===== src/rtl/shift_pkg.sv =====
// Shared encodings for the sequential shifter (rotate gated by SHIFT_ROTATE_EN).
// Latency: n/a, types and constants only.
// Backpressure: n/a.
package shift_pkg;

  typedef enum logic [1:0] {
    MODE_SLL = 2'b00,
    MODE_SRL = 2'b01,
    MODE_SRA = 2'b10,
    MODE_ROL = 2'b11
  } mode_t;

  typedef enum logic [1:0] {
    ST_IDLE  = 2'd0,
    ST_SHIFT = 2'd1,
    ST_DONE  = 2'd2
  } state_t;

endpackage


===== src/rtl/shift_unit_seq_if.sv =====
// Request/result bundle between a shift requester (master) and the shifter (slave).
// Latency: n/a, wiring only.
// Backpressure: master may only start while ready is high; starts while busy are dropped.
interface shift_unit_seq_if
  import shift_pkg::*;
#(
  parameter int W  = 8,
  parameter int AW = $clog2(W)
);
  logic          start;
  mode_t         mode;
  logic [AW-1:0] shift_amt;
  logic [W-1:0]  data_to_shift;
  logic          ready;
  logic          done;
  logic [W-1:0]  shifted_data;
  logic          carry_out;

  modport master (
    output start, mode, shift_amt, data_to_shift,
    input  ready, done, shifted_data, carry_out
  );

  modport slave (
    input  start, mode, shift_amt, data_to_shift,
    output ready, done, shifted_data, carry_out
  );
endinterface


===== src/rtl/shift_step.sv =====
// One-bit shift/rotate step; mode 11 rotates only with SHIFT_ROTATE_EN, else acts as SLL.
// Latency: combinational.
// Backpressure: none.
module shift_step
  import shift_pkg::*;
#(
  parameter int W = 8
) (
  input  logic [W-1:0] val,
  input  mode_t        mode,
  output logic [W-1:0] nxt,
  output logic         bit_out
);

  always_comb begin
    nxt     = {val[W-2:0], 1'b0};
    bit_out = val[W-1];
    case (mode)
      MODE_SRL: begin
        nxt     = {1'b0, val[W-1:1]};
        bit_out = val[0];
      end
      MODE_SRA: begin
        nxt     = {val[W-1], val[W-1:1]};
        bit_out = val[0];
      end
`ifdef SHIFT_ROTATE_EN
      MODE_ROL: begin
        nxt     = {val[W-2:0], val[W-1]};
        bit_out = val[W-1];
      end
`endif
      default: ;
    endcase
  end

endmodule


===== src/rtl/shift_unit_seq.sv =====
// Sequential shifter, one bit per clock; rotate mode compiled in only with SHIFT_ROTATE_EN.
// Latency: N shift edges after the accepting edge, then a one-cycle done pulse.
// Backpressure: ready low from acceptance until done drops; starts while busy are ignored.
module shift_unit_seq
  import shift_pkg::*;
#(
  parameter int W  = 8,
  parameter int AW = $clog2(W)
) (
  input  logic             clk,
  input  logic             rst_n,
  shift_unit_seq_if.slave  bus
);

  state_t        state_q, state_d;
  mode_t         mode_q;
  logic [AW-1:0] cnt_q;
  logic [W-1:0]  data_q;
  logic          carry_q;
  logic [W-1:0]  step_val;
  logic          step_bit;
  logic          accept;

  shift_step #(.W(W)) u_step (
    .val     (data_q),
    .mode    (mode_q),
    .nxt     (step_val),
    .bit_out (step_bit)
  );

  assign accept = (state_q == ST_IDLE) && bus.start;

  always_comb begin
    state_d   = state_q;
    bus.ready = 1'b0;
    bus.done  = 1'b0;
    case (state_q)
      ST_IDLE: begin
        bus.ready = 1'b1;
        if (bus.start) state_d = (bus.shift_amt != '0) ? ST_SHIFT : ST_DONE;
      end
      // Leave on the edge that takes the counter from 1 to 0.
      ST_SHIFT: if (cnt_q == AW'(1)) state_d = ST_DONE;
      ST_DONE: begin
        bus.done = 1'b1;
        state_d  = ST_IDLE;
      end
      default: state_d = ST_IDLE;
    endcase
  end

  always_ff @(posedge clk) begin
    if (!rst_n) begin
      state_q <= ST_IDLE;
      mode_q  <= MODE_SLL;
      cnt_q   <= '0;
      data_q  <= '0;
      carry_q <= 1'b0;
    end else begin
      state_q <= state_d;
      if (accept) begin
        data_q  <= bus.data_to_shift;
        mode_q  <= bus.mode;
        cnt_q   <= bus.shift_amt;
        carry_q <= 1'b0;
      end else if (state_q == ST_SHIFT) begin
        data_q  <= step_val;
        carry_q <= step_bit;
        cnt_q   <= cnt_q - AW'(1);
      end
    end
  end

  assign bus.shifted_data = data_q;
  assign bus.carry_out    = carry_q;

endmodule


===== src/flat_wrapper.sv =====
// flat-port wrapper written by rule: the top's interface ports become plain ports
module shift_unit_seq_flat import shift_pkg::*;
#(
  parameter int W  = 8,
  parameter int AW = $clog2(W)
)
  (clk, rst_n, bus_start, bus_mode, bus_shift_amt, bus_data_to_shift, bus_ready, bus_done, bus_shifted_data, bus_carry_out);
  shift_unit_seq_if #(.W(W), .AW(AW)) bus_i ();
  input  logic clk;
  input  logic rst_n;
  input wire logic [$bits(bus_i.start)-1:0] bus_start;
  input wire logic [$bits(bus_i.mode)-1:0] bus_mode;
  input wire logic [$bits(bus_i.shift_amt)-1:0] bus_shift_amt;
  input wire logic [$bits(bus_i.data_to_shift)-1:0] bus_data_to_shift;
  output wire logic [$bits(bus_i.ready)-1:0] bus_ready;
  output wire logic [$bits(bus_i.done)-1:0] bus_done;
  output wire logic [$bits(bus_i.shifted_data)-1:0] bus_shifted_data;
  output wire logic [$bits(bus_i.carry_out)-1:0] bus_carry_out;
  assign bus_i.start = bus_start;
  assign bus_i.mode = bus_mode;
  assign bus_i.shift_amt = bus_shift_amt;
  assign bus_i.data_to_shift = bus_data_to_shift;
  assign bus_ready = bus_i.ready;
  assign bus_done = bus_i.done;
  assign bus_shifted_data = bus_i.shifted_data;
  assign bus_carry_out = bus_i.carry_out;
  shift_unit_seq #(.W(W), .AW(AW)) u_core (.clk(clk), .rst_n(rst_n), .bus(bus_i));
endmodule

===== config.mk =====
export PLATFORM = ihp-sg13g2
export DESIGN_NAME = shift_unit_seq_flat
export DESIGN_NICKNAME = d
export VERILOG_FILES = /design/src/rtl/shift_pkg.sv /design/src/rtl/shift_unit_seq_if.sv /design/src/rtl/shift_step.sv /design/src/rtl/shift_unit_seq.sv /design/src/flat_wrapper.sv
export SDC_FILE = /design/constraint.sdc
export NUM_CORES = 1
export LEC_CHECK = 0
export ABC_AREA = 1
export BUFFER_PORTS_ARGS = -buffer_cell sg13g2_buf_4
export CELL_PAD_IN_SITES_DETAIL_PLACEMENT = 0
export CELL_PAD_IN_SITES_GLOBAL_PLACEMENT = 1
export CORE_MARGIN = 20
export CORE_UTILIZATION = 40
export CTS_CLUSTER_DIAMETER = 40
export DETAILED_ROUTE_END_ITERATION = 12
export MAX_ROUTING_LAYER = Metal4
export PLACE_DENSITY = 0.86
export SLEW_MARGIN = 30
export SYNTH_ARGS = -nofsm -noshare
export SYNTH_HDL_FRONTEND = slang
export SYNTH_SLANG_ARGS = --single-unit

===== constraint.sdc =====
create_clock -name clk -period 1 [get_ports clk]
set_input_delay 0.15 -clock clk [delete_from_list [all_inputs] [get_ports clk]]
set_output_delay 0.15 -clock clk [all_outputs]
set_load 0.01 [all_outputs]

==> results of run 1 <==
[placed cells by master (no fill, tap or decap)]
cell type	Yosys	final
a21oi_1	14	14
a21oi_2	1	1
buf_1	0	4
buf_2	0	6
buf_4	1	26
dfrbpq_1	16	15
dfrbpq_2	0	1
inv_1	22	22
inv_2	1	1
nand2_1	16	16
nand2_2	2	2
nand2b_1	1	1
nand3_1	12	12
nor2_1	25	25
nor2_2	2	2
nor2b_1	7	7
nor3_1	7	7
o21ai_1	8	8
tiehi	1	16
xor2_1	1	1
[sequential cells by signal, summed over array words and instances (netlist names)]
signal                   flops
u_core.mode_q                2
u_core.state_q               2
u_core.bus.carry_out         1
u_core.bus.shifted_data      8
u_core.cnt_q                 3
[power by group]
group          total [mW]  internal, mW  switching (mW)
clock               0.238        0.0988           0.140
sequential          0.987         0.954          0.0333
combinational       0.350         0.157           0.194
[cell type report]
class                   instances  area share [%]
clock buffers                   5            1.97
repair buffers                 31            18.0
tie cells                      16            5.04
flip-flops and latches         16            34.1
multi-input cells              96            35.4
inverters                      23            5.51
[layer usage]
| metal | up-vias | track usage, % | part of all wire (%) |
|---|---|---|---|
| Metal1 | 530 | - | - |
| Metal5 | - | - | 0 |
| Metal2 | 382 | 13.1 | 56 |
| Metal4 | 0 | 0 | 2.2 |
| Metal3 | 15 | 7.54 | 42 |
[worst max-delay path, cell delays in order, from the launching register on]
cell and delay, ps:
dfrbpq_2 210, inv_1 60, nor2_2 60, buf_1 110, nand3_1 120, nor2_1 100, nor2_1 60, nor2_1 60
[cells in the mapped netlist]
cell,number
a21oi_1,14
a21oi_2,1
buf_4,1
buf_8,1
dfrbpq_1,16
inv_1,22
inv_2,1
nand2_1,16
nand2_2,2
nand2b_1,1
nand3_1,12
nor2_1,25
nor2_2,2
nor2b_1,7
nor3_1,7
o21ai_1,8
tiehi,1
xor2_1,1
[final timing paths]
path | endpoint | slack (ps) | cells after the start
worst max-delay path | u_core.cnt_q[2]$_SDFFE_PN0P_ | 100 | 7
worst min-delay path | u_core.mode_q[1]$_SDFFE_PN0P_ | 130 | 3
worst max register to register | u_core.cnt_q[2]$_SDFFE_PN0P_ | 100 | 7
worst min register to register | u_core.state_q[1]$_SDFFE_PN0P_ | 320 | 2
[kinds of logic after synthesis]
kind of cell	Yosys count
AOI/OAI and AO/OA	23
xor gates and xnor gates	1
buffers and inverters	25
DFF	16
other	1
and+or+nand+nor	72
[through the flow]
step	utilization (%)	power [mW]	hold WS [ps]	setup slack, ps
after floorplan	-	1.21	237	225
after global placement	56.3	1.34	312	143
after detailed placement	56.3	1.35	320	119
after CTS	57.5	1.60	112	95.7
after global routing	57.5	1.68	102	16.2
final	57.5	1.58	125	102
[what timing repair did]
action | CTS | global route
endpoints found under the hold margin | 0 | 0
endpoints found under the setup margin | 0 | 1
resized for setup | 0 | 1
setup buffers | 0 | 0
hold buffers | 0 | 0
==> summary.md, run 1 <==
Clock tree synthesis found a total of 16 sinks. The tools report the largest vdd supply drop as 16600 uV. In this run the most critical hold path is launched from bus_mode[1]. Power spread over the standard cell area amounts to 684 nW/um^2. The run gives 4010 um^2 as the area of the core region. The worst pin sits at a relative slew slack of 92.3%. The congestion estimate from routability-driven global placement came to 0.606. The tools report the number of I/O pins as 27.

In the final layout, the share of cells above drive strength 1 is 20.9%. The flow inserted 0 tap cells. The DRC violation count after routing is 0, and the per-cell routed wire length is 19.6 um. In this run the worst setup path begins at u_core.state_q[0]$_SDFFE_PN0P_. Sequential elements use 44.3% of the synthesized area. Counting distinct cell types in the post-synthesis netlist gives 18. Data on the critical path arrives at its endpoint at 960 ps. The overall routing resource usage came out at 6.96%. After synthesis the cells add up to 1770 um^2. The multi-input combinational cells in the finished layout cover a total of 815 um^2.

The later-pin clock latency in the skew report is 180 ps. The synthesized netlist devotes 12.1% of its cell area to compound gates. The maximum fanout count along the critical path is 4, and the number of nets still failing antenna checks after routing is 0. Including well taps, the total number of placed cells is 182.

Setup repair after global routing left no endpoint under its margin. For this run, the number of standard cells in the final layout without fillers is 187. Synthesis produced a netlist whose cell count is 138. The run gives 9 as the largest net degree at the start of global routing. The tools report the sort of element at the start of the critical path as a register. The total number of yosys warnings came out at 1. The final design area excluding fillers was 2300 um^2; the fraction of the cycle the final worst path needs was 89.8%. The critical path is of the register to register type.

The share of synthesized area in the top cell type comes to 44.3%. The area fraction in and, or, nand and nor cells after synthesis works out to 33.1%. The number of filler instances in the final layout was 236. The logs give 2 for the maximum count of clock buffers along a single path and 81 um for the Metal4 wirelength from detailed routing. The endpoint type of the worst setup path was a register.

The floorplan has 16 rows. From bottom edge to top edge, the die measures 107 um. In the final routing, the length of wire on Metal2 measures 2040 um. Summed over all nets, the half-perimeter wirelength after detailed placement is 3000 um.

The achievable frequency was 1.11 GHz; the leakage component of the power was 117 nW. The proportion of synthesized area in mux cells was 0%. Setup violations remaining at the end of the flow were counted as 0. The tools report the first-pass iteration count of the detailed router as 4. After detailed routing, the total wire length is 3670 um.

The area taken by flip-flops and latches came out at 786 um^2. At the pin with the least slew margin, the transition time is 192 ps. Worst min-delay path category: input pin to register. In the final design database the tool counted 205 nets. The first global-routing pass estimated 5860 um of wire. Port buffering added 26 buffers.

At the worst endpoint, the required time is 1060 ps. The number of clock buffers added by TritonCTS is 5. From synthesis to final layout, the design area changed by 30.1%.

The run gives 0 as the final max-slew violation count. The run gives 1550 um as the routed length on Metal3. The synthesized netlist devotes 0.820% of its cell area to XOR and XNOR gates.

The x dimension of the die came out at 107 um. Across the run, the number of max-cap violations was 0. The routed via count divided by cell count was 4.96. For the setup total negative slack, the log shows 0 ps. TritonCTS built the clock tree.

The tools report the cell at the root of the clock tree as buf_2. For the worst clock skew on the final layout, the log shows 3.75 ps. The final number of hold-violating endpoints is 0.

Clock slew at the register clock pins of the worst setup and hold paths: 50 ps. Time the final worst path needs with I/O delays and setup: 898 ps. The run finished with clean final reports. Number of antenna violations at the first check in global routing: 0. The number of DRC markers in iteration 0 was 68. The starting utilization of the core area is 44.2%, and the area enclosed by the die boundary is 11300 um^2.

Summed over all layers, the global routing overflow is 0. The mean instance size in the synthesized netlist was 12.8 um^2; the number of H-tree levels was 2. The largest total area in the synthesized netlist belongs to dfrbpq_1.

Yosys attributes the largest share of cell area to dfrbpq_1 44%, nor2_1 10%, a21oi_1 7.2%. Once placement finished, the instance area stood at 2260 um^2. The repair_antennas step left the layout with diodes totalling 0.

The number of global-route vias before repair is 947, and the max-fanout violation count is 0. The startpoint of the worst-slack reg-to-reg timing path was u_core.state_q[0]$_SDFFE_PN0P_. After synthesis, the largest family of logic cells by area is simple AND/OR/NAND/NOR gates. Flip-flop and latch count after synthesis: 16. The routed layout has 927 vias.
Note: power is estimated with default switching activity, not from simulation.
==> inputs of run 2 (changes only) <==
--- a/config.mk
+++ b/config.mk
@@ -10,11 +10,11 @@
 export CELL_PAD_IN_SITES_DETAIL_PLACEMENT = 0
 export CELL_PAD_IN_SITES_GLOBAL_PLACEMENT = 1
 export CORE_MARGIN = 20
-export CORE_UTILIZATION = 40
+export CORE_UTILIZATION = 43
 export CTS_CLUSTER_DIAMETER = 40
 export DETAILED_ROUTE_END_ITERATION = 12
 export MAX_ROUTING_LAYER = Metal4
-export PLACE_DENSITY = 0.86
+export PLACE_DENSITY = 0.91
 export SLEW_MARGIN = 30
 export SYNTH_ARGS = -nofsm -noshare
 export SYNTH_HDL_FRONTEND = slang
==> constraint.sdc (replaced) <==
create_clock -name clk -period 1.1 [get_ports clk]
set_input_delay 0.165 -clock clk [delete_from_list [all_inputs] [get_ports clk]]
set_output_delay 0.165 -clock clk [all_outputs]
set_load 0.01 [all_outputs]
==> run 2 against run 1 <==
  * Sequential cell count is the same
  * First-iteration DRC count shrank 32%
  * Via count shrank 0.32%
  * Clock power shrank 8%
  * Non-clock buffer count shrank 2
  * Sequential power shrank 9.2%
  * Core utilization grew 1.7 points
  * Largest power group unchanged
  * Highest routed layer unchanged
==> summary.md, run 2 (synthesis results as in run 1) <==
The run finished with clean final reports. Traced cell by cell, the critical path runs through nor2_2 -> nand2_2 -> buf_2 -> o21ai_1 -> nor2_1 -> nor2_1. For the final weighted congestion in routability-driven placement, the log shows 0.636 (+4.9%). The maximum count of clock buffers along a single path is 2 (unchanged).

The overall via count from detail_route came out at 924 (-0.32%). For the number of nets in the final layout, the log shows 203 (-0.98%). The number of maximum-capacitance constraint violations is 0 (unchanged), and the post-cts gate resize count is 0 (unchanged).

The maximum fanout count along the critical path is 8 (+4), and the leakage component of the power is 107 nW (-8.4%). Critical-path cell with the highest stage delay: dfrbpq_1. The achievable frequency is 1.08 GHz (-3.2%), and the per-cell routed wire length is 19.3 um (-1.5%).

The worst register-to-register path begins at u_core.state_q[1]$_SDFFE_PN0P_. The endpoint type of the worst setup path is a register. The overall routing resource usage was 6.99% (+0.036 points).

The final design area excluding fillers is 2290 um^2 (-0.71%). The Metal2 track utilization from global routing is 13.0% (-0.11 points), and the fraction of the cycle the final worst path needs is 84.3% (-5.5 points). The cell depth of the worst flop-to-flop path works out to 6 (-1).

The number of nets still failing antenna checks after routing was 0 (unchanged). For the placed wire-length estimate after detailed placement, the log shows 2930 um (-2.2%). Global routing usage on Metal3: 7.70% (+0.16 points).

The largest net degree at the start of global routing is 9 (unchanged). The data arrival at the endpoint of the critical path was 990 ps (+30 ps); the clock slew at the register clock pins of the worst setup and hold paths was 50 ps (about the same). Area enclosed by the die boundary: 10900 um^2 (-4.4%). Starting utilization of the core area: 45.9% (+1.7 points).

The proportion of power drawn by flip-flops and latches is 62.7% (about the same), and the number of antenna violations at the first check in global routing is 0 (unchanged). TritonCTS built the clock tree. The routed via count divided by cell count came out at 4.99 (+0.75%).

The number of buffers added to fix hold violations after cts was 0 (unchanged). The leading cell type in the layout, fill and taps excluded was buf_4. The overall die height works out to 104 um (-2.2%). For the DRC violation count after routing, the log shows 0 (unchanged). The logs give 7310 uV (-56%) for the largest vdd supply drop and 3580 um (-2.6%) for the final wirelength.

The share of total power consumed by net switching came out at 23.3% (+0.037 points). The worst min-delay path category was input pin to register. Setup repair after global routing left no endpoint under its margin.

The cell at the root of the clock tree is buf_2. The buffers inserted during post-CTS setup optimization is 0 (unchanged). The tools report the diode insertion count for antenna repair as 0 (unchanged). The tools report the worst clock skew on the final layout as 8.00 ps (+4.26 ps). The aggregate global routing overflow was 0 (unchanged); the sum of internal, switching and leakage power was 1.43 mW (-9.4%).

The logs give 0 (unchanged) for the final max-slew violation count and 0 (unchanged) for the max-fanout violation count. The most numerous cell type found on the critical path is nor2_1. Number of buffers created by CTS: 5 (unchanged). The top cell types in the final layout, fill and taps aside, are 26 x buf_4, 25 x nor2_1, 22 x inv_1. The number of well-tap cells placed is 0 (unchanged), and the first-pass iteration count of the detailed router is 4 (unchanged).

For the number of DRC markers in iteration 0, the log shows 46 (-32%). For the required time at the endpoint of the critical path, the log shows 1160 ps (+100 ps). The final number of hold-violating endpoints is 0 (unchanged), and the number of buffer cells added on primary ports is 26 (unchanged). The tools report the number of H-tree levels as 2 (unchanged).

The peak-usage layer in the global routing report is Metal2. The run gives 190 ps (about the same) as the later-pin clock latency in the skew report. The maximum single-stage delay on the critical path was 230 ps (+20 ps). The layout cell share with drive strength beyond 1 works out to 20.5% (-0.32 points).

The capture point of the worst reg-to-reg path was u_core.bus.shifted_data[7]$_SDFFE_PN0P_. The x dimension of the die was 104 um (-2.2%); the instance area after placement was 2240 um^2 (-0.64%). The worst setup path is of the register to register kind. The time the final worst path needs with I/O delays and setup came out at 927 ps (+29.7 ps).

The tools report the first element of the critical path as u_core.state_q[1]$_SDFFE_PN0P_. From synthesis to final layout, the design area changed by 29.2%. The number of rows in the core area was 16 (unchanged). The power share of the clock group is 15.3% (+0.2 points), and the area of the core region is 3860 um^2 (-3.6%). For the total setup violations reported at the end of the flow, the log shows 0 (unchanged). Transition time at the pin with the least slew margin: 189 ps (-3.48 ps). The logs give 0% (unchanged) for the Metal4 usage and 27 (unchanged) for the number of I/O pins. The number of flip-flops under the largest register name was 8 (unchanged). The logs give 92.5% (+0.14 points) for the worst slew margin relative to its limit and 0 ps (unchanged) for the setup total negative slack. Power share of the combinational group: 22.0% (-0.2 points). The run gives 0.333 mW (-9.2%) as the net load switching power. The worst setup path is launched from a register. The number of sinks on the clock net was 16 (unchanged); the total power density per cell area was 624 nW/um^2 (-8.7%). Following the worst setup path forward leads to its endpoint at u_core.bus.shifted_data[7]$_SDFFE_PN0P_.

The design internal power was 1.10 mW (-9.4%); the global-route wire length before repair was 5830 um (-0.48%). The number of global-route vias before repair was 984 (+3.9%). The slack of the worst reg-to-reg path came out at 170 ps (+70 ps).
run 2: changes by cell type in the layout (fill, tap and decap cells not counted):
cell	before	now
dfrbpq_2	1	0
buf_1	4	2
dfrbpq_1	15	16
run 2: routing by layer:
layer	routed length, um	share of wire [%]
Metal4	48	1.3
Metal2	2010	56
Metal3	1520	42
Metal5	0	0
run 2: worst max-delay path, delay by kind of cell, from the launching register on:
family          cells  cell delay, ps
compound gates      1             110
buf+inv             1             150
flops               1             230
simple gates        4             310
run 2: power by group through the flow:
stage	registers, mW	logic, mW	clock network, mW
3_5_place_dp	0.907	0.317	0
5_1_grt	0.899	0.356	0.251
6_report	0.896	0.314	0.219
4_1_cts	0.895	0.319	0.228
2_1_floorplan	0.907	0.190	0
3_3_place_gp	0.905	0.311	0
run 2: cell type report:
cell class	count	area, um^2
Clock buffer	5	45.4
Timing Repair Buffer	29	401
Fill cell	234	1570
Sequential cell	16	784
Inverter	23	127
Multi-Input combinational cell	96	815
Tie cell	16	116
run 2: how the worst min path moves through the flow:
stage / cells past startpoint / start / endpoint / slack (ps)
after floorplan: 2 / rst_n / u_core.mode_q[0]$_SDFFE_PN0P_ / 250
after global placement: 2 / u_core.bus.shifted_data[0]$_SDFFE_PN0P_ / u_core.bus.shifted_data[0]$_SDFFE_PN0P_ / 310
after detailed placement: 2 / u_core.bus.shifted_data[0]$_SDFFE_PN0P_ / u_core.bus.shifted_data[0]$_SDFFE_PN0P_ / 310
after CTS: 3 / bus_mode[1] / u_core.mode_q[1]$_SDFFE_PN0P_ / 130
after global routing: 3 / bus_mode[1] / u_core.mode_q[1]$_SDFFE_PN0P_ / 140
final: 3 / bus_mode[1] / u_core.mode_q[1]$_SDFFE_PN0P_ / 140
run 2: per-stage QoR:
stage | setup slack (ps) | hold WS (ps) | instances | util [%]
after global routing | 88.7 | 137 | 185 | 59.3
after global placement | 225 | 309 | 180 | 58.1
after detailed placement | 174 | 314 | 180 | 58.1
after CTS | 164 | 134 | 185 | 59.3
after floorplan | 325 | 252 | 153 | -
final | 173 | 139 | 185 | 59.3
==> inputs of run 3 (changes only) <==
--- a/config.mk
+++ b/config.mk
@@ -9,12 +9,13 @@
 export BUFFER_PORTS_ARGS = -buffer_cell sg13g2_buf_4
 export CELL_PAD_IN_SITES_DETAIL_PLACEMENT = 0
 export CELL_PAD_IN_SITES_GLOBAL_PLACEMENT = 1
+export CORE_ASPECT_RATIO = 1.2
 export CORE_MARGIN = 20
-export CORE_UTILIZATION = 43
+export CORE_UTILIZATION = 36
 export CTS_CLUSTER_DIAMETER = 40
 export DETAILED_ROUTE_END_ITERATION = 12
 export MAX_ROUTING_LAYER = Metal4
-export PLACE_DENSITY = 0.91
+export PLACE_DENSITY = 0.81
 export SLEW_MARGIN = 30
 export SYNTH_ARGS = -nofsm -noshare
 export SYNTH_HDL_FRONTEND = slang
==> constraint.sdc (replaced) <==
create_clock -name clk -period 0.8 [get_ports clk]
set_input_delay 0.12 -clock clk [delete_from_list [all_inputs] [get_ports clk]]
set_output_delay 0.12 -clock clk [all_outputs]
set_load 0.01 [all_outputs]
==> run 3 against run 2 <==
  * The run now ends with negative setup slack unresolved
  * Via count is 9.2% higher
  * Worst hold slack got worse by 37 ps
  * First-iteration DRC count fell by 2.2%
  * Sequential cell count stayed put
  * Maximum frequency rose by 14%
  * Clock-buffer cell count stayed put
  * Register-to-register slack got worse by 190 ps
  * Sequential power increased by 37%
  * Wire length up 4.4%
  * Clock power up 90%
  * Largest power group unchanged
==> summary.md, run 3 (synthesis results as in run 1) <==
The run gives 16 (unchanged) as the number of sinks on the clock net. The x dimension of the die came out at 104 um (-0.14%). The required time at the endpoint of the critical path is 860 ps (-300 ps), and the per-cell routed wire length is 18.1 um (-6.2%). The total setup violations reported at the end of the flow was 4 (+4); the routed via count divided by cell count was 4.90 (-1.9%). The fraction of the cycle the final worst path needs was 102% (+18 points); the number of rows in the core area was 19 (+3). For the footprint of the multi-input gates, the log shows 855 um^2 (+4.9%). The logs give 1670 um (+10%) for the routed length on Metal3 and 2 (unchanged) for the number of H-tree levels. The run gives 0 (unchanged) as the final max-slew violation count.

The worst slew margin relative to its limit was 93.2% (+0.75 points); the wire length the detailed router placed on Metal2 was 2030 um (+0.90%). Among the stages of the critical path, the cell type that occurs most often is a21oi_1. The library cell used most frequently in the layout, excluding fill and tap cells, is buf_4. The clock slew at the register clock pins of the worst setup and hold paths was 40 ps (about the same). Number of antenna violations at the first check in global routing: 0 (unchanged).

The slowest stage of the critical path is the dfrbpq_1 cell. The overall die height is 117 um (+12%). The maximum fanout count along the critical path came out at 6 (-2). The number of nets still failing antenna checks after routing is 0 (unchanged). The final weighted congestion in routability-driven placement is 0.594 (-6.5%). TritonCTS built the clock tree. The area growth from synthesis to layout is 43.9%. STA classifies the critical path endpoint as a register.

The time the final worst path needs with I/O delays and setup works out to 816 ps (-111 ps). For the area taken by flip-flops and latches, the log shows 786 um^2 (+0.23%). The tools report the area of the core region as 4580 um^2 (+19%).

The aggregate global routing overflow is 0 (unchanged). Setup repair after global routing could not meet its margin everywhere. The tools report the number of filler instances in the final layout as 287 (+23%). The checks that failed: negative setup slack.

The logs give 1.23 GHz (+14%) for the achievable frequency and 0 (unchanged) for the number of buffers added to fix hold violations after cts. The tools report the final wirelength as 3730 um (+4.4%). The transition time at the pin with the least slew margin was 170 ps (-18.7 ps); the number of DRC markers in iteration 0 was 45 (-2.2%). For the number of I/O pins, the log shows 27 (unchanged).

The run finished, with violations left. The Metal4 wirelength from detailed routing is 37 um (-23%), and the leakage component of the power is 137 nW (+28%). The diode insertion count for antenna repair came out at 0 (unchanged).

The starting utilization of the core area was 38.6% (-7.2 points); the number of global-route vias before repair was 1018 (+3.5%). The DRC violation count after routing came out at 0 (unchanged). Number of maximum-capacitance constraint violations: 0 (unchanged).

For the number of buffers created by CTS, the log shows 5 (unchanged). In the layout the commonest cells are 31 x buf_4, 22 x inv_1, 22 x nor2_1. The run gives 870 ps (-120 ps) as the data arrival at the endpoint of the critical path. The number of flip-flops under the largest register name works out to 8 (unchanged). Total power density per cell area: 855 nW/um^2 (+37%).

The run gives 7190 uV (-1.7%) as the largest vdd supply drop. The global-route wire length before repair was 5960 um (+2.2%); the number of well-tap cells placed was 0 (unchanged). The tools report the final number of hold-violating endpoints as 0 (unchanged). The tree is rooted in a buf_4.

The area enclosed by the die boundary is 12200 um^2 (+12%). The worst hold path belongs to the class input pin to register. The number of buffer cells added on primary ports was 26 (unchanged); the worst clock skew on the final layout was 5.65 ps (-2.36 ps). For the number of nets in the final layout, the log shows 224 (+10%). The logs give -16.3 ps (-189 ps) for the final critical-path setup slack and 0 (unchanged) for the max-fanout violation count. The run gives -56.4 ps (-231 ps) as the worst slack at placement. Family with the most delay on the worst path: simple AND/OR/NAND/NOR gates. The placed wire-length estimate after detailed placement is 3050 um (+4.1%). The layout cell share with drive strength beyond 1 was 26.2% (+5.7 points). The overall via count from detail_route is 1009 (+9.2%). For the end-of-flow core utilization, the log shows 55.6% (-3.7 points). The first-pass iteration count of the detailed router was 3 (-1); the largest net degree at the start of global routing was 9 (unchanged).

The worst setup path is of the register to register kind. The maximum single-stage delay on the critical path was 180 ps (-50 ps); the count of buffer and inverter cells on the critical path was 2 (+1). Walking the worst path, the cells encountered are buf_2 -> nor2_2 -> nand2_2 -> buf_4 -> nor2b_1 -> a21oi_1 -> a21oi_1. Sort of element at the start of the critical path: a register.

The later-pin clock latency in the skew report is 180 ps (about the same). The overall routing resource usage was 6.33% (-0.67 points). The maximum count of clock buffers along a single path was 2 (unchanged).
[run 3: cell count changes in the layout (fill, tap and decap cells not counted), moves of 3 or more]
| cell | previous run | this run |
|---|---|---|
| nand2_2 | 2 | 7 |
| nor2_1 | 25 | 22 |
| buf_4 | 26 | 31 |
| buf_1 | 2 | 18 |
| nand2_1 | 16 | 11 |
| nor2_2 | 2 | 5 |
[run 3: metrics by stage]
stage | TNS [ps] | cell area [um^2] | cells | hold slack [ps] | power (mW)
6_report | -39.5 | 2550 | 206 | 102 | 2.18
2_1_floorplan | 0 | 1880 | 153 | 207 | 1.51
4_1_cts | -77.2 | 2490 | 203 | 97.8 | 2.17
5_1_grt | -759 | 2550 | 206 | 105 | 2.29
3_3_place_gp | -85.3 | 2360 | 195 | 289 | 1.71
3_5_place_dp | -203 | 2360 | 195 | 290 | 1.72
[run 3: layer usage]
layer   vias to the layer above  share of wire (%)  track usage [%]
Metal3                        8                 45             7.39
Metal4                        0               0.99                0
Metal1                      573                  -                -
Metal2                      428                 54             11.2
Metal5                        -                  0                -
[run 3: power by group]
| part | internal (mW) | switching, mW |
|---|---|---|
| clock network | 0.229 | 0.188 |
| logic | 0.257 | 0.269 |
| registers | 1.20 | 0.0391 |
[run 3: worst reg2reg max path, delay by kind of cell (launching register included)]
kind                   cells  stage delay [ps]
AND/OR/NAND/NOR            3              200
AO/OA/AOI/OAI              2              120
flip-flops                 1              180
buffers and inverters      2              190
[run 3: worst paths after layout]
kind	slack (ps)	depth (start not counted)	endpoint	from
worst max-delay path	-20	7	u_core.bus.shifted_data[0]$_SDFFE_PN0P_	u_core.state_q[0]$_SDFFE_PN0P_
worst min-delay path	100	3	u_core.mode_q[1]$_SDFFE_PN0P_	bus_mode[1]
worst max register to register	-20	7	u_core.bus.shifted_data[0]$_SDFFE_PN0P_	u_core.state_q[0]$_SDFFE_PN0P_
worst min register to register	340	2	u_core.cnt_q[0]$_SDFFE_PN0P_	u_core.cnt_q[0]$_SDFFE_PN0P_
[run 3: repair_timing]
item | 4_1_cts | 5_1_grt
setup buffers | 3 | 3
pin swaps | 1 | 6
resized for setup | 8 | 9
setup endpoints to repair | 10 | 15
[run 3: layout make-up]
| class | count | area share (%) |
|---|---|---|
| Clock buffer | 5 | 2.85 |
| Inverter | 23 | 4.99 |
| Multi-Input combinational cell | 96 | 33.5 |
| Sequential cell | 16 | 30.8 |
| Tie cell | 16 | 4.56 |
| Timing Repair Buffer | 50 | 23.2 |
